$ cat config.mk
export PLATFORM = ihp-sg13g2
export DESIGN_NAME = layer_sequencer
export DESIGN_NICKNAME = d
export VERILOG_FILES = /design/src/rtl/layer_pkg.sv /design/src/rtl/handshake_fanout.sv /design/src/rtl/layer_sequencer.sv
export SDC_FILE = /design/constraint.sdc
export NUM_CORES = 1
export LEC_CHECK = 0
export BUFFER_PORTS_ARGS = -buffer_cell sg13g2_buf_2
export CAP_MARGIN = 15
export CORE_MARGIN = 25
export CORE_UTILIZATION = 59
export CTS_CLUSTER_DIAMETER = 100
export DETAILED_ROUTE_END_ITERATION = 12
export HOLD_SLACK_MARGIN = 0.08
export PLACE_DENSITY = 0.87
export SYNTH_ARGS = -nofsm -noshare
export SYNTH_HDL_FRONTEND = slang
export SYNTH_HIERARCHICAL = 1
export SYNTH_SLANG_ARGS = --single-unit
$ cat constraint.sdc
create_clock -name clock -period 5.2 [get_ports clock]
set_clock_uncertainty 0.2 [all_clocks]
set_input_delay 0.52 -clock clock [delete_from_list [all_inputs] [get_ports clock]]
set_output_delay 0.52 -clock clock [all_outputs]
set_load 0.01 [all_outputs]
$ cat src/rtl/layer_pkg.sv
// Shared types and helpers for the layer sequencer and its handshake fan-out.
package layer_pkg;

    typedef logic signed [15:0] word_t;
    typedef logic [7:0]         byte_t;

    typedef enum logic [3:0] {
        IDLE,
        BCAST,
        COLLECT,
        OUT,
        DLOAD,
        DSEND,
        GATHER,
        SUM,
        ERR
    } layer_state_t;

    // Clamp a wide signed sum into the 16-bit signed range.
    function automatic word_t sat16(input logic signed [31:0] v);
        if (v > 32'sd32767)
            return 16'sh7fff;
        else if (v < -32'sd32768)
            return 16'sh8000;
        else
            return v[15:0];
    endfunction

endpackage

$ cat src/rtl/handshake_fanout.sv
// Broadcasts one latched payload to M ready/valid sinks; each sink's valid
// drops after its own transfer and the group reports done on the final one.
module handshake_fanout #(
    parameter int M = 2,
    parameter int W = 16
) (
    input  logic         clk,
    input  logic         rst_n,
    input  logic         i_load,
    input  logic [W-1:0] i_data,
    input  logic [M-1:0] i_ready,
    output logic [M-1:0] o_valid,
    output logic [W-1:0] o_data,
    output logic         o_done
);

    logic [M-1:0] r_pend;
    logic [W-1:0] r_data;

    always_ff @(posedge clk or negedge rst_n) begin
        if (!rst_n) begin
            r_pend <= '0;
            r_data <= '0;
        end else if (i_load) begin
            r_pend <= '1;
            r_data <= i_data;
        end else begin
            r_pend <= r_pend & ~i_ready;
        end
    end

    assign o_valid = r_pend;
    assign o_data  = r_data;
    // Mask is only non-zero while the owning state is active.
    assign o_done  = (r_pend != '0) && ((r_pend & ~i_ready) == '0);

endmodule

$ cat src/rtl/layer_sequencer.sv
// Layer sequencer: broadcasts an operand to M nodes, gathers their products,
// and in training distributes deltas and sums node feedback into an error vector.
module layer_sequencer
    import layer_pkg::*;
#(
    parameter int N = 2,
    parameter int M = 2
) (
    input  logic                        clock,
    input  logic                        reset,
    input  logic                        train,
    input  logic                        input_valid,
    output logic                        input_ready,
    input  byte_t [N-1:0]               input_data,
    output logic                        node_train,
    output logic [M-1:0]                operand_valid,
    input  logic [M-1:0]                operand_ready,
    output byte_t [N-1:0]               operand_data,
    input  logic [M-1:0]                product_valid,
    output logic [M-1:0]                product_ready,
    input  logic [M-1:0][15:0]          product_data,
    output logic                        output_valid,
    input  logic                        output_ready,
    output logic [M-1:0][15:0]          output_data,
    input  logic                        delta_in_valid,
    output logic                        delta_in_ready,
    input  logic [M-1:0][15:0]          delta_in_data,
    output logic [M-1:0]                delta_valid,
    input  logic [M-1:0]                delta_ready,
    output logic [M-1:0][15:0]          delta_data,
    input  logic [M-1:0]                feedback_valid,
    output logic [M-1:0]                feedback_ready,
    input  logic [M-1:0][N-1:0][15:0]   feedback_data,
    output logic                        error_valid,
    input  logic                        error_ready,
    output logic [N-1:0][15:0]          error_data
);

    localparam int AW = 16 + $clog2(M) + 1;
    localparam int CW = (M > 1) ? $clog2(M) : 1;
    localparam logic [CW-1:0] LAST = CW'(M - 1);

    layer_state_t r_state, w_next;

    logic                      r_train;
    logic [M-1:0]              r_pgot, r_fgot;
    logic [M-1:0][15:0]        r_prod;
    logic [M-1:0][N-1:0][15:0] r_fb;
    logic signed [AW-1:0]      r_acc [N];
    logic signed [AW-1:0]      w_acc_nxt [N];
    logic [CW-1:0]             r_cnt;
    logic [N-1:0][15:0]        r_err;

    logic         w_op_load, w_op_done, w_dl_load, w_dl_done;
    logic [M-1:0] w_ptake, w_ftake;

    assign input_ready    = (r_state == IDLE);
    assign delta_in_ready = (r_state == DLOAD);
    assign output_valid   = (r_state == OUT);
    assign error_valid    = (r_state == ERR);
    assign product_ready  = (r_state == COLLECT) ? ~r_pgot : '0;
    assign feedback_ready = (r_state == GATHER)  ? ~r_fgot : '0;
    assign w_ptake        = product_valid & product_ready;
    assign w_ftake        = feedback_valid & feedback_ready;
    assign w_op_load      = input_valid && input_ready;
    assign w_dl_load      = delta_in_valid && delta_in_ready;
    assign node_train     = r_train;
    assign output_data    = r_prod;
    assign error_data     = r_err;

    handshake_fanout #(.M(M), .W(N*8)) u_op_fanout (
        .clk     (clock),
        .rst_n   (reset),
        .i_load  (w_op_load),
        .i_data  (input_data),
        .i_ready (operand_ready),
        .o_valid (operand_valid),
        .o_data  (operand_data),
        .o_done  (w_op_done)
    );

    handshake_fanout #(.M(M), .W(M*16)) u_dl_fanout (
        .clk     (clock),
        .rst_n   (reset),
        .i_load  (w_dl_load),
        .i_data  (delta_in_data),
        .i_ready (delta_ready),
        .o_valid (delta_valid),
        .o_data  (delta_data),
        .o_done  (w_dl_done)
    );

    always_ff @(posedge clock or negedge reset) begin
        if (!reset) r_state <= IDLE;
        else        r_state <= w_next;
    end

    always_comb begin
        w_next = r_state;
        case (r_state)
            IDLE:    if (input_valid)                  w_next = BCAST;
            BCAST:   if (w_op_done)                    w_next = COLLECT;
            COLLECT: if (&(r_pgot | w_ptake))          w_next = OUT;
            OUT:     if (output_ready)                 w_next = r_train ? DLOAD : IDLE;
            DLOAD:   if (delta_in_valid)               w_next = DSEND;
            DSEND:   if (w_dl_done)                    w_next = GATHER;
            GATHER:  if (&(r_fgot | w_ftake))          w_next = SUM;
            SUM:     if (r_cnt == LAST)                w_next = ERR;
            ERR:     if (error_ready)                  w_next = IDLE;
            default:                                   w_next = IDLE;
        endcase
    end

    // Feedback is sign-extended before accumulation so the sum cannot wrap.
    always_comb begin
        for (int n = 0; n < N; n++)
            w_acc_nxt[n] = r_acc[n] + AW'($signed(r_fb[r_cnt][n]));
    end

    always_ff @(posedge clock or negedge reset) begin
        if (!reset) begin
            r_train <= 1'b0;
            r_pgot  <= '0;
            r_fgot  <= '0;
            r_prod  <= '0;
            r_fb    <= '0;
            r_cnt   <= '0;
            r_err   <= '0;
            for (int n = 0; n < N; n++) r_acc[n] <= '0;
        end else begin
            if (w_op_load) r_train <= train;

            if (r_state == COLLECT) begin
                r_pgot <= r_pgot | w_ptake;
                for (int m = 0; m < M; m++)
                    if (w_ptake[m]) r_prod[m] <= product_data[m];
            end else begin
                r_pgot <= '0;
            end

            if (r_state == GATHER) begin
                r_fgot <= r_fgot | w_ftake;
                r_cnt  <= '0;
                for (int n = 0; n < N; n++) r_acc[n] <= '0;
                for (int m = 0; m < M; m++)
                    if (w_ftake[m]) r_fb[m] <= feedback_data[m];
            end else begin
                r_fgot <= '0;
            end

            if (r_state == SUM) begin
                r_cnt <= r_cnt + 1'b1;
                for (int n = 0; n < N; n++) begin
                    r_acc[n] <= w_acc_nxt[n];
                    if (r_cnt == LAST) r_err[n] <= sat16(32'(w_acc_nxt[n]));
                end
            end
        end
    end

endmodule

==> run summary, run 1 <==
Hold path endpoint: error_data[4]$_DFFE_PN0P_
P_leak: 816 nW
Ports: 284
Crit end category: register
Slew Viols, Final: 0
DRC: 0
Worst-path maximum fanout: 8
CTS resizes: 0
Ys flop type: dfrbpq_1
Period utilisation layout: 65.3%
PortBufs: 283
Vias in the first global route: 9369
Status: finished, final reports clean
Final nets: 1583
Worst-margin pin slew: 0.598 ns
Clock sink total: 226
Fmax: 294 MHz
Seq cells post-synth: 226
Sequential area share after synthesis: 52.2%
Die Y: 240 um
Post-Syn Nets: 1250
Site Rows: 49
Metal4 WL: 1310 um
Final setup margin: 1.80 ns
# H-tree levels: 3
Total GRT Usage: 10.7%
Global-route wire length before repair: 71000 um
Number of max-fanout violations in the final report: 0
Register share of total power: 47.3%
CP arrival: 3.36 ns
Placer Congestion: 0.577
Hold WS: 0.0844 ns
Area Growth Syn to Fin: 18.1%
Reg2reg start: r_cnt$_DFFE_PN0P_
DR iter-0 viols: 753
Die W: 240 um
Dpl ws: 1.87 ns
Worst IR Drop VDD: 3460 uV
Area of the multi-input gates: 0.00878 mm^2
Mapped Cells: 1091
Clock Latency Late Sink: 0.29 ns
Endpoints failing hold: 0
Yosys cell types: 41
Inserted Clock Buffers: 38
Hold Path Cell Cnt: 2
Hold crit path type: reg2reg
Initial Util: 60.7%
Routed Antenna Nets: 0
Switching part of the total: 28.3%
Slew HR: 76.2%
WL Metal2: 26900 um
Uppermost layer routed: Metal4
CORE AREA: 0.0349 mm^2
Internal reg-to-reg setup slack: 1.80 ns
Synth warnings: 5
Filler cell count: 1490
Hold Crit Start: error_data[4]$_DFFE_PN0P_
PD cells: 319 mW/mm^2
Max Cap Viol: 0
CTS tree: built
Share of layout cells above drive strength 1: 25.8%
N_diodes: 0
Hold_buf cts: 0
Int Pwr: 5.72 mW
Reg2reg end: error_data[0]$_DFFE_PN0P_
Total wire length: 47900 um
Clock transition at path regs: 0.02 ns
RSZ-0062 raised after global routing: no
Tmin final: 3.40 ns
Switch Pwr: 2.26 mW
Mapped Area: 0.0212 mm^2
Data required, critical path: 5.16 ns
Initial antenna violation count: 0
Remaining global-route overflow: 0
Clk root buf: buf_8
Via density: 6.33
Largest net degree at the start of global routing: 9
Worst Setup Path Type: reg2reg
Final setup viols: 0
Combinational share of power: 33.1%
Die area: 0.0574 mm^2
Wire length on Metal3: 19600 um
Clock power frac: 19.6%
CTS max path bufs: 3
CP Launch Type: register
Reg2reg path depth: 16
Routed via count: 9026
WL/cell: 33.6 um
TritonRoute pass-1 iters: 5
Post-CTS setup buffer count: 0
Synthesized area per cell: 19.4 um^2
Setup TNS: 0 ns
FF/Latch Area: 0.0111 mm^2
HPWL reported at the end of detailed placement: 38400 um
Tapcells: 0
## cells in the final DEF (no fill, tap or decap), drive strengths merged
| master | n |
|---|---|
| inv | 49 |
| or2 | 10 |
| nor3 | 24 |
| nor4 | 8 |
| nand3b | 6 |
| and3 | 2 |
| a21oi | 50 |
| mux2 | 180 |
| dfrbpq | 226 |
| or3 | 5 |
| buf | 413 |
| nor2 | 65 |
| nand3 | 13 |
| a21o | 28 |
| nand2b | 13 |
| and4 | 1 |
| xnor2 | 46 |
| xor2 | 14 |
| o21ai | 88 |
| nor2b | 15 |
| nand2 | 103 |
| and2 | 20 |
| a22oi | 27 |
| or4 | 3 |
| a221oi | 13 |
| nand4 | 4 |
## worst max-delay path: stages, from the launching register on
cell      delay, ns
dfrbpq_1       0.24
buf_1          0.23
buf_1          0.23
buf_1          0.20
mux2_1         0.25
o21ai_1        0.18
a21oi_1        0.10
a221oi_1       0.23
or4_1          0.16
a22oi_1        0.08
nor4_1         0.26
nor2_1         0.07
a221oi_1       0.27
a21oi_2        0.16
buf_1          0.21
a21oi_1        0.11
o21ai_1        0.07
## synthesized netlist by cell type (3+ instances only)
master	number	share of area [%]
a21o_1	28	1.7
a21oi_1	48	2.1
a221oi_1	13	0.89
a22oi_1	27	1.4
and2_1	20	0.86
buf_1	47	1.6
buf_16	8	1.7
buf_2	4	0.17
buf_4	12	0.82
buf_8	6	0.67
dfrbpq_1	226	52
inv_1	48	1.2
mux2_1	155	13
mux2_2	25	2.4
nand2_1	102	3.5
nand2b_1	13	0.56
nand3_1	13	0.56
nand3b_1	6	0.36
nand4_1	4	0.21
nor2_1	61	2.1
nor2_2	4	0.21
nor2b_1	13	0.56
nor3_1	21	0.90
nor3_2	3	0.23
nor4_1	7	0.36
o21ai_1	88	3.8
or2_1	7	0.30
or2_2	3	0.15
or3_1	4	0.24
or4_1	3	0.21
xnor2_1	46	3.2
xor2_1	14	0.96
## flip-flops by register name, indices dropped and copies added (netlist names), 2 cells and up
register / cells
r_acc: 36
u_op_fanout/o_valid: 2
u_op_fanout/o_data: 16
u_dl_fanout/o_data: 32
r_pgot: 2
r_fgot: 2
u_dl_fanout/o_valid: 2
r_fb: 64
output_data: 32
r_state: 4
error_data: 32
## per-layer routing
layer   global-route usage, %  vias to the layer above
Metal5                      0                        -
Metal3                   15.7                      209
Metal4                  0.210                        0
Metal2                   28.3                     4212
Metal1                      -                     4605
## how the worst max path moves through the flow
| stage | from | to | slack, ns | depth (start not counted) |
|---|---|---|---|---|
| 6_report | r_cnt$_DFFE_PN0P_ | error_data[0]$_DFFE_PN0P_ | 1.80 | 16 |
| 2_1_floorplan | r_cnt$_DFFE_PN0P_ | error_data[0]$_DFFE_PN0P_ | 2.85 | 16 |
| 3_5_place_dp | r_cnt$_DFFE_PN0P_ | error_data[0]$_DFFE_PN0P_ | 1.87 | 16 |
| 3_3_place_gp | r_cnt$_DFFE_PN0P_ | error_data[20]$_DFFE_PN0P_ | 2.05 | 15 |
| 5_1_grt | r_cnt$_DFFE_PN0P_ | error_data[23]$_DFFE_PN0P_ | 1.51 | 15 |
| 4_1_cts | r_cnt$_DFFE_PN0P_ | error_data[0]$_DFFE_PN0P_ | 1.84 | 16 |
## per-stage QoR
stage	cell area [um^2]	std cells	power [mW]	util, %
3_3_place_gp	23300	1384	6.29	66.8
2_1_floorplan	21200	1091	5.61	-
6_report	25000	1426	7.98	71.7
4_1_cts	25000	1426	7.99	71.7
3_5_place_dp	23300	1384	6.41	66.8
5_1_grt	25000	1426	8.37	71.7
## area by class of cell
type	instances	share of cell area [%]
timing repair buffer	371	12.8
clock buffer	42	6.83
multi-input combinational	738	35.1
inverter	49	1.07
sequential	226	44.2
## power groups by stage
stage / clock [mW] / sequential [mW] / combinational [mW]
floorplan: 0 / 3.72 / 1.89
global placement: 0 / 3.76 / 2.53
detailed placement: 0 / 3.78 / 2.62
CTS: 1.57 / 3.78 / 2.64
global route: 1.64 / 3.84 / 2.89
finish: 1.56 / 3.78 / 2.64
## logic make-up (layout without fill, tap and decap cells)
kind of cell / count (synthesis) / count (layout) / synth area share, %
buffers and inverters: 127 / 462 / 6.32
AOI/OAI and AO/OA: 206 / 206 / 9.91
xor gates and xnor gates: 60 / 60 / 4.11
and+or+nand+nor: 292 / 292 / 11.8
DFF: 226 / 226 / 52.2
muxes: 180 / 180 / 15.6
Note: power is estimated with default switching activity, not from simulation.
==> run 2: changes to the inputs <==
--- a/config.mk
+++ b/config.mk
@@ -8,11 +8,11 @@
 export BUFFER_PORTS_ARGS = -buffer_cell sg13g2_buf_2
 export CAP_MARGIN = 15
 export CORE_MARGIN = 25
-export CORE_UTILIZATION = 59
+export CORE_UTILIZATION = 55
 export CTS_CLUSTER_DIAMETER = 100
 export DETAILED_ROUTE_END_ITERATION = 12
 export HOLD_SLACK_MARGIN = 0.08
-export PLACE_DENSITY = 0.87
+export PLACE_DENSITY = 0.82
 export SYNTH_ARGS = -nofsm -noshare
 export SYNTH_HDL_FRONTEND = slang
 export SYNTH_HIERARCHICAL = 1
==> constraint.sdc (replaced) <==
create_clock -name clock -period 3.15 [get_ports clock]
set_clock_uncertainty 0.2 [all_clocks]
set_input_delay 0.315 -clock clock [delete_from_list [all_inputs] [get_ports clock]]
set_output_delay 0.315 -clock clock [all_outputs]
set_load 0.01 [all_outputs]
==> run summary, run 2 (synthesized netlist as in run 1, its figures left out) <==
Dpl ws: 0.170 ns
Crit end category: register
Initial Util: 56.1%
Share of layout cells above drive strength 1: 23.8%
Dpl cell area: 0.0234 mm^2
DRC: 0
Area of the multi-input gates: 0.00878 mm^2
Clock sink total: 226
PD cells: 486 mW/mm^2
N_diodes: 0
Period utilisation layout: 94.2%
Remaining global-route overflow: 0
Data required, critical path: 3.11 ns
Total wire length: 53900 um
Total GRT Usage: 11.4%
Worst Setup Path Type: reg2reg
Hold crit path type: reg2reg
Die W: 246 um
WL/cell: 33.9 um
Routed via count: 10200
Worst-margin pin slew: 0.348 ns
Global-route wire length before repair: 80000 um
Vias in the first global route: 10400
Largest net degree at the start of global routing: 9
Max FFs per register: 64
Tapcells: 0
Inserted Clock Buffers: 38
Post-route design area: 0.0277 mm^2
Die Y: 246 um
Internal reg-to-reg setup slack: 0.18 ns
Worst IR Drop VDD: 13500 uV
Final setup margin: 0.183 ns
Commonest non-fill, non-tap cells in the layout: buf_2 (291), dfrbpq_1 (225), mux2_1 (155), dlygate4sd3_1 (154), nand2_1 (102)
Power Total: 13.5 mW
TritonRoute pass-1 iters: 5
Via density: 6.39
Routed Antenna Nets: 0
Commonest non-fill, non-tap cell in the layout: buf_2
CTS tree: built
Slowest stage delay, CP: 0.25 ns
# H-tree levels: 3
Max Cap Viol: 0
Number of max-fanout violations in the final report: 0
CP Cell Sequence: buf_4 > buf_2 > mux2_2 > a21oi_1 > o21ai_1 > a221oi_1 > a21oi_1 > a21o_1 > a22oi_1 > or4_1 > mux2_1 > a221oi_1 > buf_2 > buf_1 > nand3_1 > a22oi_1
FF/Latch Area: 0.0111 mm^2
Worst-path maximum fanout: 8
Endpoints failing hold: 0
Status: finished, final reports clean
CORE AREA: 0.0378 mm^2
Placer Congestion: 0.586
Final nets: 1747
Clock Latency Late Sink: 0.30 ns
Final setup viols: 0
Crit-path slowest cell: mux2_2
Filler cell count: 1528
CTS max path bufs: 3
CP arrival: 2.92 ns
Layout Cells excl Fill: 1590
Die area: 0.0607 mm^2
Most flops, register: r_fb
Slew HR: 86.1%
Fin util: 73.3%
WL Metal2: 30000 um
Site Rows: 51
Clk root buf: buf_8
DP Cell Count: 1389
Clock transition at path regs: 0.03 ns
Fmax: 337 MHz
P_leak: 891 nW
Slew Viols, Final: 0
Tmin final: 2.97 ns
Area Growth Syn to Fin: 30.5%
PortBufs: 283
Metal4 WL: 2770 um
Biggest regs: r_fb x64, r_acc x36
HPWL reported at the end of detailed placement: 37700 um
Initial antenna violation count: 0
Wire length on Metal3: 21200 um
Ports: 284
DR iter-0 viols: 739
CP Launch Type: register
==> run 2: changes by cell type in the layout (fill, tap and decap cells not counted), sizes merged <==
| cell | previous run | this run |
|---|---|---|
| dlygate4sd3 | 0 | 154 |
| buf | 413 | 423 |
==> run 2: critical path: cells and delay by family (launching register included) <==
family / cells / cell delay [ns]
AO/OA/AOI/OAI: 8 / 1.04
buffers and inverters: 4 / 0.61
flip-flops: 1 / 0.24
multiplexers: 2 / 0.43
AND/OR/NAND/NOR: 2 / 0.30
==> run 2: metrics by stage <==
stage | TNS (ns) | hold slack (ns)
finish | 0 | 0.0821
floorplan | 0 | 0.0729
CTS | 0 | 0.0831
global route | -0.0174 | 0.0941
global placement | 0 | 0.0729
detailed placement | 0 | 0.0764
==> run 2: worst paths after layout <==
path | start | to | depth (start not counted)
setup / recovery | r_cnt$_DFFE_PN0P_ | error_data[16]$_DFFE_PN0P_ | 16
hold / removal | error_data[31]$_DFFE_PN0P_ | error_data[31]$_DFFE_PN0P_ | 2
setup reg to reg | r_cnt$_DFFE_PN0P_ | error_data[16]$_DFFE_PN0P_ | 16
hold reg to reg | error_data[31]$_DFFE_PN0P_ | error_data[31]$_DFFE_PN0P_ | 2
max in group asynchronous | reset | u_op_fanout/o_data[9]$_DFFE_PN0P_ | 5
min in group asynchronous | reset | output_data[22]$_DFFE_PN0P_ | 2
==> run 2: routing by layer <==
layer   share of wire [%]  global-route usage (%)  vias to the layer above
Metal1                  -                       -                     4938
Metal3                 39                    16.1                      364
Metal4                5.1                   0.580                        2
Metal2                 56                    30.7                     4858
Metal5              0.011                       0                        -
==> run 2: power breakdown <==
part / internal [mW] / switching, mW
clock network: 1.73 / 0.873
logic: 2.19 / 2.39
registers: 5.65 / 0.631
==> run 2: final cells by class <==
| class | count | share of cell area (%) |
|---|---|---|
| clock buffer | 42 | 6.18 |
| multi-input combinational | 738 | 31.8 |
| sequential | 226 | 40.0 |
| inverter | 49 | 0.971 |
| timing repair buffer | 535 | 21.1 |
==> run 2: timing repair <==
action                                  in CTS  in global routing
endpoints found under the setup margin       0                 16
setup buffers                                0                  5
hold endpoints to repair                   154                  0
resized for setup                            0                  3
hold buffers                               154                  0
==> run 3: changes to the inputs <==
--- a/config.mk
+++ b/config.mk
@@ -12,6 +12,7 @@
 export CTS_CLUSTER_DIAMETER = 100
 export DETAILED_ROUTE_END_ITERATION = 12
 export HOLD_SLACK_MARGIN = 0.08
+export MAX_ROUTING_LAYER = Metal4
 export PLACE_DENSITY = 0.82
 export SYNTH_ARGS = -nofsm -noshare
 export SYNTH_HDL_FRONTEND = slang
==> run summary, run 3 (synthesized netlist as in run 1, its figures left out) <==
Dpl ws: 0.170 ns
Share of layout cells above drive strength 1: 23.8%
Data required, critical path: 3.09 ns
Ports: 284
DR iter-0 viols: 801
Clock power frac: 19.3%
Worst-margin pin slew: 0.335 ns
Clock transition at path regs: 0.03 ns
Worst Setup Path Type: reg2reg
Period utilisation layout: 94.1%
Slowest stage delay, CP: 0.26 ns
Filler cell count: 1528
Remaining global-route overflow: 0
Die area: 0.0607 mm^2
Final setup viols: 0
Number of max-fanout violations in the final report: 0
Crit path depth: 14
DP Cell Count: 1389
Commonest non-fill, non-tap cells in the layout: buf_2 (291), dfrbpq_1 (225), mux2_1 (155), dlygate4sd3_1 (154), nand2_1 (102)
WL/cell: 33.9 um
Clock sink total: 226
Hold Path Cell Cnt: 2
Biggest regs: r_fb x64, r_acc x36
Launch point of the worst path: r_cnt$_DFFE_PN0P_
Slew HR: 86.6%
Die W: 246 um
DRC: 0
CTS tree: built
Final nets: 1747
Buf/Inv on CP: 2
Status: finished, final reports clean
Tmin final: 2.97 ns
Vias in the first global route: 10400
CP Cell Sequence: buf_4 > nor2b_1 > a22oi_1 > a22oi_1 > a221oi_1 > nor4_1 > a22oi_1 > a221oi_1 > nor2b_2 > xnor2_1 > o21ai_1 > nand2_2 > buf_1 > o21ai_1
Routed via count: 10200
Initial Util: 56.1%
Crit-path slowest cell: a22oi_1
Worst IR Drop VDD: 13300 uV
Endpoints failing hold: 0
Int Pwr: 9.56 mW
Post-route design area: 0.0277 mm^2
Internal reg-to-reg setup slack: 0.18 ns
TritonRoute pass-1 iters: 5
Reg2reg end: error_data[2]$_DFFE_PN0P_
Combinational share of power: 34.0%
Switching part of the total: 28.9%
Routed Antenna Nets: 0
Dpl cell area: 0.0234 mm^2
HPWL reported at the end of detailed placement: 37700 um
Most flops, register: r_fb
CTS max path bufs: 3
Switch Pwr: 3.89 mW
CP arrival: 2.91 ns
Hold crit path type: reg2reg
Critical path endpoint: error_data[2]$_DFFE_PN0P_
Initial antenna violation count: 0
Inserted Clock Buffers: 38
Most common cell on crit path: a22oi_1
PD cells: 486 mW/mm^2
Grt Metal2 use: 30.8%
Crit end category: register
Largest net degree at the start of global routing: 9
Reg2reg start: r_cnt$_DFFE_PN0P_
Die Y: 246 um
Area Growth Syn to Fin: 30.5%
Hold WS: 0.0843 ns
PortBufs: 283
Grt peak-use layer: Metal2
Worst-path maximum fanout: 8
Critical path's top delay family: compound AO/OA/AOI/OAI gates
Via density: 6.41
Layout Cells excl Fill: 1590
Slew Viols, Final: 0
Clk root buf: buf_8
Reg2reg path depth: 14
Metal3 Usage GRT: 16.1%
Fmax: 337 MHz
CORE AREA: 0.0378 mm^2
# H-tree levels: 3
Global-route wire length before repair: 80500 um
Register share of total power: 46.6%
Commonest non-fill, non-tap cell in the layout: buf_2
Clock Latency Late Sink: 0.30 ns
Placer Congestion: 0.736
P_leak: 891 nW
CP Launch Type: register
Total GRT Usage: 15.8%
Power Total: 13.5 mW
Max FFs per register: 64
Final setup margin: 0.184 ns
Max Cap Viol: 0
Site Rows: 51
Total wire length: 53800 um
N_diodes: 0
Tapcells: 0
GR Layer Usage Metal4: 0.538%
[run 3: cell counts in the layout (fill, tap and decap cells not counted)]
Identical to the previous run, type by type.
[run 3: power groups by stage]
stage                     logic, mW  clock network [mW]  registers [mW]
after floorplan                3.12                   0            6.15
after global placement         4.21                   0            6.21
after detailed placement       4.33                   0            6.24
after CTS                      4.48                2.60            6.23
after global routing           4.98                2.72            6.38
final                          4.58                2.60            6.27
[run 3: worst min path at each step]
stage / startpoint / end / slack (ns)
after floorplan: r_acc[3]$_DFFE_PN0P_ / r_acc[3]$_DFFE_PN0P_ / 0.07
after global placement: error_data[15]$_DFFE_PN0P_ / error_data[15]$_DFFE_PN0P_ / 0.07
after detailed placement: error_data[6]$_DFFE_PN0P_ / error_data[6]$_DFFE_PN0P_ / 0.08
after CTS: error_data[6]$_DFFE_PN0P_ / error_data[6]$_DFFE_PN0P_ / 0.08
after global routing: error_data[31]$_DFFE_PN0P_ / error_data[31]$_DFFE_PN0P_ / 0.09
final: error_data[31]$_DFFE_PN0P_ / error_data[31]$_DFFE_PN0P_ / 0.08
[run 3: layout make-up]
cell class / count / area (um^2) / share of cell area (%)
clock buffers: 42 / 1710 / 6.18
inverters: 49 / 269 / 0.971
multi-input cells: 738 / 8780 / 31.8
flip-flops and latches: 226 / 11100 / 40.0
repair buffers: 535 / 5820 / 21.1
[run 3: worst min-delay path: stages, from the launching register on]
cell and delay (ns):
dfrbpq_1 0.18, nand2_1 0.04, o21ai_1 0.04
[run 3: repair_timing]
action                                  CTS  global route
setup buffers                             0             5
hold endpoints to repair                154             0
hold buffers                            154             0
resized for setup                         0             3
endpoints found under the setup margin    0            16
[run 3: metal layers]
layer,up-vias,wire [um]
Metal2,4895,30100
Metal5,-,0
Metal1,4934,-
Metal4,0,2540
Metal3,361,21200
[run 3: stage by stage]
step                       TNS, ns  util (%)
after detailed placement         0      61.9
after global placement           0      61.9
after global routing      -0.00675      73.3
final                            0      73.3
after CTS                        0      73.1
after floorplan                  0         -
